### src/rtl/serial_pkg.sv
// Shared definitions for the serial link: FSM states, line levels, frame length.
package serial_pkg;

    typedef enum logic [2:0] {
        ST_IDLE,
        ST_PEND,
        ST_START,
        ST_DATA,
        ST_PARITY,
        ST_STOP
    } state_e;

    localparam logic IDLE_LEVEL  = 1'b1;
    localparam logic START_LEVEL = 1'b0;

    // Number of CE ticks a frame occupies on the line after leaving PEND.
    function automatic int unsigned frame_len(input int unsigned width,
                                              input int unsigned stop_bits,
                                              input bit          parity_en);
        return 1 + width + (parity_en ? 1 : 0) + stop_bits;
    endfunction

endpackage

### src/rtl/serial_tx_shift_reg.sv
// CE-gated load/shift register for serial_tx; parity of the loaded word is
// kept only when SERIAL_TX_PARITY_EN is defined.
module tx_shift_reg
    import serial_pkg::*;
#(
    parameter int unsigned WIDTH = 8
) (
    input  logic             CLK,
    input  logic             RESET,
    input  logic             ce_i,
    input  logic             load_i,
    input  logic             shift_i,
    input  logic [WIDTH-1:0] data_i,
    output logic             bit0_o
`ifdef SERIAL_TX_PARITY_EN
    ,
    output logic             parity_o
`endif
);

    logic [WIDTH-1:0] shift_q, shift_d;

    // Loading is independent of CE so a word can be accepted between ticks.
    always_comb begin
        shift_d = shift_q;
        if (load_i) begin
            shift_d = data_i;
        end else if (ce_i && shift_i) begin
            shift_d = shift_q >> 1;
        end
    end

    always_ff @(posedge CLK) begin
        if (RESET) begin
            shift_q <= '0;
        end else begin
            shift_q <= shift_d;
        end
    end

    assign bit0_o = shift_q[0];

`ifdef SERIAL_TX_PARITY_EN
    logic parity_q;

    always_ff @(posedge CLK) begin
        if (RESET) begin
            parity_q <= 1'b0;
        end else if (load_i) begin
            parity_q <= ^data_i;
        end
    end

    assign parity_o = parity_q;
`endif

endmodule

### src/rtl/serial_tx.sv
// Frame transmitter: start bit, WIDTH data bits LSB first, optional even parity
// (SERIAL_TX_PARITY_EN), STOP_BITS stop bits; one bit per CE tick.
module serial_tx
    import serial_pkg::*;
#(
    parameter int unsigned WIDTH     = 8,
    parameter int unsigned STOP_BITS = 1
) (
    input  logic             CLK,
    input  logic             RESET,
    input  logic             CE,
    input  logic [WIDTH-1:0] DATA_IN,
    input  logic             VALID_IN,
    output logic             READY_OUT,
    output logic             TX_OUT,
    output logic             BUSY
);

    localparam int unsigned CNT_W     = $clog2(WIDTH + 1);
    localparam logic        STOP_LAST = 1'(STOP_BITS - 1);

    state_e             state_q, state_d;
    logic               tx_q, tx_d;
    logic [CNT_W-1:0]   cnt_q, cnt_d;
    logic               stop_q, stop_d;
    logic               load, shift, bit0;
`ifdef SERIAL_TX_PARITY_EN
    logic               parity;
`endif

    tx_shift_reg #(
        .WIDTH(WIDTH)
    ) u_shift (
        .CLK     (CLK),
        .RESET   (RESET),
        .ce_i    (CE),
        .load_i  (load),
        .shift_i (shift),
        .data_i  (DATA_IN),
        .bit0_o  (bit0)
`ifdef SERIAL_TX_PARITY_EN
        ,
        .parity_o(parity)
`endif
    );

    always_ff @(posedge CLK) begin
        if (RESET) begin
            state_q <= ST_IDLE;
            tx_q    <= IDLE_LEVEL;
            cnt_q   <= '0;
            stop_q  <= 1'b0;
        end else begin
            state_q <= state_d;
            tx_q    <= tx_d;
            cnt_q   <= cnt_d;
            stop_q  <= stop_d;
        end
    end

    // cnt_q counts data bits already on the line; START emits the first one.
    always_comb begin
        state_d = state_q;
        tx_d    = tx_q;
        cnt_d   = cnt_q;
        stop_d  = stop_q;
        load    = 1'b0;
        shift   = 1'b0;
        case (state_q)
            ST_IDLE: begin
                tx_d = IDLE_LEVEL;
                if (VALID_IN) begin
                    load    = 1'b1;
                    cnt_d   = '0;
                    stop_d  = 1'b0;
                    state_d = ST_PEND;
                end
            end
            ST_PEND: begin
                if (CE) begin
                    state_d = ST_START;
                    tx_d    = START_LEVEL;
                end
            end
            ST_START: begin
                shift = 1'b1;
                if (CE) begin
                    state_d = ST_DATA;
                    tx_d    = bit0;
                    cnt_d   = cnt_q + 1'b1;
                end
            end
            ST_DATA: begin
                if (cnt_q == CNT_W'(WIDTH)) begin
                    if (CE) begin
`ifdef SERIAL_TX_PARITY_EN
                        state_d = ST_PARITY;
                        tx_d    = parity;
`else
                        state_d = ST_STOP;
                        tx_d    = IDLE_LEVEL;
`endif
                    end
                end else begin
                    shift = 1'b1;
                    if (CE) begin
                        tx_d  = bit0;
                        cnt_d = cnt_q + 1'b1;
                    end
                end
            end
`ifdef SERIAL_TX_PARITY_EN
            ST_PARITY: begin
                if (CE) begin
                    state_d = ST_STOP;
                    tx_d    = IDLE_LEVEL;
                end
            end
`endif
            ST_STOP: begin
                if (CE) begin
                    if (stop_q == STOP_LAST) begin
                        state_d = ST_IDLE;
                    end else begin
                        stop_d = stop_q + 1'b1;
                    end
                end
            end
            default: begin
                state_d = ST_IDLE;
                tx_d    = IDLE_LEVEL;
            end
        endcase
    end

    assign TX_OUT    = tx_q;
    assign READY_OUT = (state_q == ST_IDLE);
    assign BUSY      = (state_q != ST_IDLE);

endmodule

### config.mk
export PLATFORM = asap7
export DESIGN_NAME = serial_tx
export DESIGN_NICKNAME = d
export VERILOG_FILES = /design/src/rtl/serial_pkg.sv /design/src/rtl/serial_tx_shift_reg.sv /design/src/rtl/serial_tx.sv
export SDC_FILE = /design/constraint.sdc
export NUM_CORES = 1
export LEC_CHECK = 0
export BUFFER_PORTS_ARGS = -buffer_cell BUFx4_ASAP7_75t_R
export CAP_MARGIN = 20
export CORE_MARGIN = 2.5
export CORE_UTILIZATION = 35
export CORNER = TC
export CTS_CLUSTER_DIAMETER = 8
export DETAILED_ROUTE_END_ITERATION = 12
export GPL_TIMING_DRIVEN = 0
export HOLD_SLACK_MARGIN = 12.0
export PLACE_DENSITY_LB_ADDON = 0.1
export SLEW_MARGIN = 20
export SYNTH_ARGS = -nofsm -noshare
export SYNTH_HDL_FRONTEND = slang
export SYNTH_SLANG_ARGS = --single-unit
### constraint.sdc
# times in ps, capacitances in fF
create_clock -name CLK -period 716 [get_ports CLK]
set_input_delay 143.2 -clock CLK [delete_from_list [all_inputs] [get_ports CLK]]
set_output_delay 143.2 -clock CLK [all_outputs]
set_load 2 [all_outputs]
# Word level (Yosys, flattened, before mapping)
# Cells that the tools add are included.
# totals
ff_bits	17
inputBits	12
out_inout_bits	3
word_cells	59
# op_classes
add_sub_neg	2
eq_ne	14
muxes	27
bitwise	1
reduce_logical	10
# ops
cell	count
$mux W3	7
$mux W8	2
$ne A2 B2 Y1 const B	8
$pmux W3 S5	1
$mux W4	3
$pmux W4 S3	1
$mux W1	10
$reduce_and A3 Y1	3
$reduce_and A7 Y1	1
$eq A3 B2 Y1 const B	2
$reduce_bool A3 Y1	2
$add A4 B1 Y4 const B	1
$eq A4 B4 Y1 const B	1
$pmux W1 S2	2
$pmux W1 S4	1
$reduce_bool A2 Y1	2
$eq A3 B1 Y1 const B	1
$eq A3 B3 Y1 const B	1
$logic_not A3 Y1	1
$ne A3 B3 Y1 const B	1
$add A1 B1 Y1 const B	1
$logic_and A1 B1 Y1	1
$not A1 Y1	1

# Depth between registers and ports, before layout
# Gate-level depths: netlist of the first run.
# depth
depth_word	6
mapped_depth	7
depth_no_buf	4

# By module
# From an unflattened synthesis of the first run, not the netlist that was laid out.
# unflattened
cells_unflattened	115
hier_area_um2	14.667
# modules_own_cells
module	instances	cells_per_inst	area_each_um2	seq_area_each_um2
serial_tx	1	71	8.398	2.333
tx_shift_reg	1	44	6.269	2.333

# Worst setup path after synthesis of the first run
# No wires, ideal clock.
# synth_path
kind	input port to flip-flop
from	input CE
to	register u_shift.shift_q[0]
setup_ps	20.2
t_arrival_ps	320.2
required_time_ps	695.8
path_slack_ps	375.6
stages	6
n_path_buf	2
path_cell_list	BUFx2 AND2x2 AO32x1 BUFx6f AOI21x1 OA211x2
# synth_between
elab_chain_len	2
# synth_rtl
item	line	rtl
start: declaration	serial_tx.sv:11	input logic CE,
$logic_and A1 B1 Y1	serial_tx_shift_reg.sv:28	end else if (ce_i && shift_i) begin
$reduce_bool A2 Y1 (no line)	--	
end signal: assignment	serial_tx_shift_reg.sv:37	shift_q <= shift_d;
end: declaration	serial_tx_shift_reg.sv:21	logic [WIDTH-1:0] shift_q, shift_d;
# No other way between the ends.
# A chain may end at the register's enable or synchronous reset.

# Worst setup path after layout of the first run
# layout_path
from	register state_q[2]
to	output BUSY
# layout_between
elab_chain_len	1
# layout_rtl
item	line	rtl
start: declaration	serial_tx.sv:22	state_e state_q, state_d;
start signal: assignment	serial_tx.sv:54	state_q <= state_d;
$reduce_bool A3 Y1	serial_tx.sv:138	assign BUSY = (state_q != ST_IDLE);
end: declaration	serial_tx.sv:16	output logic BUSY
# No other way between the ends.

==> flow_summary.ini, run 1 <==
[run_status]
outcome = completed

[logic_synthesis]
synth_compound_area_share_pct = 37.9
yosysSeqAreaShare_pct = 28.4
syn_nets = 142
synth_fa_ha_area_share_pct = 0
synth-warning-count = 1
synth_simple_gate_area_share_pct = 21.6
synth_comb_area_leader = compound AO/OA/AOI/OAI gates
synth_xor_area_share_pct = 0
postSynthCellCount = 130
synth_seq_cells = 16
synth_area_um2 = 16.4
avgSynthCellArea_um2 = 0.126
ys_types = 24

[flow_run]
drv_cap = 0

[clock_network]
cts.clk_slew.worst_paths_ps = 33
cts_root_buffer = BUFx2
tritoncts = done
hold_buffers = 0
cts_setup_buffers = 0
clockBufferDepth = 2
numCtsBuffers = 3
cts_resized = 0
clk_latency_ps = 46
clock-sinks = 16
htree_levels = 1

[global_routing]
grt_max_degree = 11
grt_pass1_vias = 1245
grt_pass1_wl_um = 565
gr-total-overflow = 0
grt_usage_pct = 3.08

[floorplanning]
die-width_um = 11.8
core.rowCount = 24
initial_utilization_pct = 37.2
die_area_um2 = 140
coreArea_um2 = 44.1
die_y_um = 11.8
pin_count = 15

[timing]
slew_violations = 0
fin_crit_ps = 337
hold_viol = 0
tightest_slew_ps = 56.6
finalSetupViolCount = 0
fin_tns_setup_ps = 0
fin_worst_skew_ps = 3.70
rsz0062_at_grt = no
max_slew_margin_pct = 82.3
fmax_ghz = 2.97
post-route-period-util_pct = 47.0

[route]
wirelength_m2_um = 146
wl_m4_um = 19
vias_per_cell = 6.30
ant_nets = 0
vias = 1228
drt-total-wl_um = 345
wl_per_cell_um = 1.77
first_pass_iters = 2
drc = 0
wl_m3_um = 154
drt_iter0_drc = 29

[setup_path]
critPathLaunchType = flip-flop
r2r-end = u_shift.shift_q[3]
r2r-start = cnt_q[0]
critPathCapture = BUSY
critPathMaxFanout = 7
r2r_cells = 5
crit_arrival_ps = 193
cp-end-kind = primary output
crit_required_ps = 573
critPathKind = flip-flop to primary output
startpoint = state_q[2]
regToRegSetupSlack_ps = 429

[placement]
io_buffers = 13
routabilityCongestion = 0.486
dp_hpwl_um = 261

[power_and_ir_drop]
p_leak_uw = 0.0160
pwr_density_cell_nw_per_um2 = 3630
max-vdd-ir-drop_v = 0.000611

[layout]
final_nets = 160
diodes = 0
drive_gt1_share_pct = 38.1
utilization_pct = 44.2
area_growth_pct = 18.7

[min_path]
hold_path_class = flip-flop to flip-flop
-- report_power, final --
| group | internal (uW) | switching (uW) | leakage, uW |
|---|---|---|---|
| Combinational | 12.9 | 10.1 | 0.0120 |
| Sequential | 29.6 | 1.59 | 0.00357 |
| Clock | 6.88 | 9.59 | 0.000341 |
| Total | 49.4 | 21.3 | 0.0160 |
-- placed cells by master (no fill, tap or decap) --
cell type	count
AOI211x1	4
OR3x1	1
OA33x2	1
AND4x1	9
OR5x1	1
OA211x2	10
BUFx4f	1
AO21x1	14
BUFx2	8
OR4x1	2
INVx1	19
OA31x2	2
AO32x1	2
NAND2x1	6
DFFHQNx1	16
AND3x1	6
AO221x1	1
OA21x2	3
AND3x4	1
AO211x2	7
NOR2x1	8
BUFx6f	3
AOI21x1	2
AND2x2	3
BUFx4	13
BUFx3	4
-- cells by family after synthesis --
family,Yosys count
DFF,16
and+or+nand+nor,37
AOI/OAI and AO/OA,46
buffers and inverters,31
-- cell type report --
type	count	area, um2
fill	239	24.6
multi-input combinational	83	9.77
sequential	16	4.67
tap	48	1.40
timing repair buffer	13	1.33
buffer	12	1.15
inverter	19	0.831
clock buffer	4	0.335
-- through the flow --
step / hold slack [ps] / worst slack, ps / cells / cell area (um2) / total power (uW)
after global routing: 79.7 / 372 / 195 / 19.5 / 73.3
after detailed placement: 76.2 / 355 / 191 / 19.1 / 55.6
after floorplan: 73.1 / 376 / 130 / 16.4 / 50.9
after CTS: 75.5 / 377 / 195 / 19.5 / 71.2
after global placement: 75.4 / 355 / 191 / 19.1 / 55.3
final: 75.2 / 379 / 195 / 19.5 / 70.7
-- flip-flops by register name, summed over array words and instances, names as in the netlist --
signal and flops:
u_shift.shift_q 8, cnt_q 4, state_q 3, TX_OUT 1
-- synth_stat cells (all sizes together) --
master,count,area share [%]
BUF,12,7.0
OA33,1,0.89
OR4,2,1.2
AO21,14,7.5
DFFHQN,16,28
OA31,2,2.7
INV,19,5.1
AO221,1,0.89
OR3,1,0.53
AND2,3,1.6
OA211,10,7.1
AOI211,4,4.3
AND3,7,4.4
NOR2,8,4.3
NAND2,6,3.2
AO32,2,1.4
OA21,3,1.9
AND4,9,5.6
AO211,7,9.9
AOI21,2,1.4
OR5,1,0.71
-- per-layer routing --
| metal | share of wire, % | GRT usage (%) |
|---|---|---|
| M7 | 0 | 0 |
| M3 | 45 | 5.61 |
| M5 | 7.0 | 1.54 |
| M4 | 5.5 | 1.01 |
| M6 | 0 | 0 |
| M2 | 42 | 6.87 |
-- critical path: stages, from the launching register on --
cell and delay, ps:
DFFHQNx1 77, AND3x4 37, INVx1 8, BUFx4 26
-- worst min path at each step --
stage / start / slack (ps) / cells after the start / end
after floorplan: u_shift.shift_q[7] / 73 / 2 / u_shift.shift_q[7]
after global placement: u_shift.shift_q[7] / 75 / 2 / u_shift.shift_q[7]
after detailed placement: u_shift.shift_q[7] / 76 / 2 / u_shift.shift_q[7]
after CTS: u_shift.shift_q[7] / 76 / 2 / u_shift.shift_q[7]
after global routing: u_shift.shift_q[7] / 80 / 2 / u_shift.shift_q[7]
final: u_shift.shift_q[7] / 75 / 2 / u_shift.shift_q[7]
No activity file was read; power rests on OpenSTA's default activity.
==> run 2, diff against run 1 <==
==> constraint.sdc (replaced) <==
# times in ps, capacitances in fF
create_clock -name CLK -period 280 [get_ports CLK]
set_input_delay 56 -clock CLK [delete_from_list [all_inputs] [get_ports CLK]]
set_output_delay 56 -clock CLK [all_outputs]
set_load 2 [all_outputs]
==> run 2 against run 1 <==
Global-route usage hardly changed. First-iteration DRC count grew 59%. Clock skew is 0.074 ps higher. Non-clock buffer count increased by 3. Flip-flop and latch count is the same. Worst hold slack lost 52 ps. Combinational power rose to 2.6 times the previous value.
==> flow_summary.ini, run 2 (same netlist as run 1, synthesis figures left out) <==
[run_status]
outcome = completed

[timing]
fin_crit_ps = 265
tightest_slew_ps = 56.4
max_slew_margin_pct = 82.4
hold_viol = 0
slew_violations = 0
fin_worst_skew_ps = 3.78
finalSetupViolCount = 0
post-route-period-util_pct = 94.7
fmax_ghz = 3.77
finalWorstSetupSlack_ps = 14.8
rsz0062_at_grt = no

[global_routing]
grt_pass1_vias = 1265
grt_usage_pct = 3.12
grt_max_degree = 11
grt_pass1_wl_um = 572
gr-total-overflow = 0

[placement]
pre_cts_ws_ps = -8.06
routabilityCongestion = 0.486
place_area_um2 = 19.1
io_buffers = 13
dp_hpwl_um = 261

[setup_path]
crit_path_max_incr_delay_ps = 76
slowest_stage = DFFHQNx1
path_delay_family = compound AO/OA/AOI/OAI gates
critical_path_buf_inv_count = 1
cp-end-kind = flip-flop
crit_chain = AND3x4, AO32x1, BUFx6f, AOI21x1, OA211x2
critPathLaunchType = flip-flop
crit_required_ps = 316
critPathKind = flip-flop to flip-flop
critPathMaxFanout = 10
crit_arrival_ps = 301

[layout]
fin_area_um2 = 19.7
area_growth_pct = 20.2
final_common_cell = INVx1
drive_gt1_share_pct = 39.3
diodes = 0
fill_cells = 237
largest_reg_flops = 8
final_nets = 163
regMostFlops = u_shift.shift_q
final_cell_mix = INVx1, DFFHQNx1, AO21x1, BUFx4, OA211x2
top_regs = u_shift.shift_q: 8 flops, cnt_q: 4 flops, state_q: 3 flops

[route]
ant_nets = 0
wl_per_cell_um = 1.77
first_pass_iters = 2
drc = 0
drt_iter0_drc = 46
drt-total-wl_um = 351
vias = 1265
vias_per_cell = 6.39

[clock_network]
htree_levels = 1
cts.clk_slew.worst_paths_ps = 31
clk_latency_ps = 46
clock-sinks = 16
cts_root_buffer = BUFx2
clockBufferDepth = 2
tritoncts = done
numCtsBuffers = 3

[min_path]
hold_path_class = primary input to flip-flop

[floorplanning]
initial_utilization_pct = 37.2
die-width_um = 11.8
die_y_um = 11.8
core.rowCount = 24
die_area_um2 = 140
coreArea_um2 = 44.1
pin_count = 15

[power_and_ir_drop]
p_leak_uw = 0.0166
pwr_density_cell_nw_per_um2 = 9170
max-vdd-ir-drop_v = 0.00157

[flow_run]
drv_cap = 0
[run 2: changes by cell type in the layout (fill, tap and decap cells not counted)]
cell and change:
BUFx3 +3
[run 2: final timing paths]
kind | start | end | slack (ps) | depth (start not counted)
worst max-delay path | state_q[2] | u_shift.shift_q[0] | 15 | 5
worst min-delay path | RESET | state_q[0] | 23 | 2
worst max register to register | state_q[2] | u_shift.shift_q[0] | 15 | 5
worst min register to register | u_shift.shift_q[7] | u_shift.shift_q[7] | 75 | 2
[run 2: what timing repair did]
item | 4_1_cts | 5_1_grt
setup buffers | 2 | 1
hold endpoints to repair | 0 | 0
setup endpoints to repair | 7 | 7
resized for setup | 0 | 0
hold buffers | 0 | 0
[run 2: metal layers]
metal	global-route usage [%]	vias to the layer above	wire length, um
M1	-	509	-
M2	6.95	694	144
M3	5.72	47	163
M4	1.01	15	18
M5	1.54	0	24
M6	0	0	0
M7	0	-	0
[run 2: area by class of cell]
| class | count | area, um2 | area share (%) |
|---|---|---|---|
| multi-input combinational | 83 | 9.77 | 49.5 |
| buffer | 12 | 1.15 | 5.83 |
| sequential | 16 | 4.67 | 23.6 |
| clock buffer | 4 | 0.335 | 1.70 |
| tap | 48 | 1.40 | 7.09 |
| inverter | 19 | 0.831 | 4.21 |
| timing repair buffer | 16 | 1.59 | 8.05 |
[run 2: power by group]
group / internal (uW) / switching [uW]
Clock: 17.6 / 24.5
Sequential: 75.7 / 3.85
Combinational: 33.3 / 26.0
Total: 127 / 54.4
[run 2: metrics by stage]
step                TNS, ps  total power, uW  instances  hold WS (ps)  utilization (%)
detailed placement    -53.8              142        191          76.2             43.4
global route              0              188        198          22.4             44.8
global placement      -54.9              141        191          75.4             43.4
finish                    0              181        198          23.4             44.8
CTS                       0              182        197          22.8             44.6
floorplan                 0              130        130          50.7                -
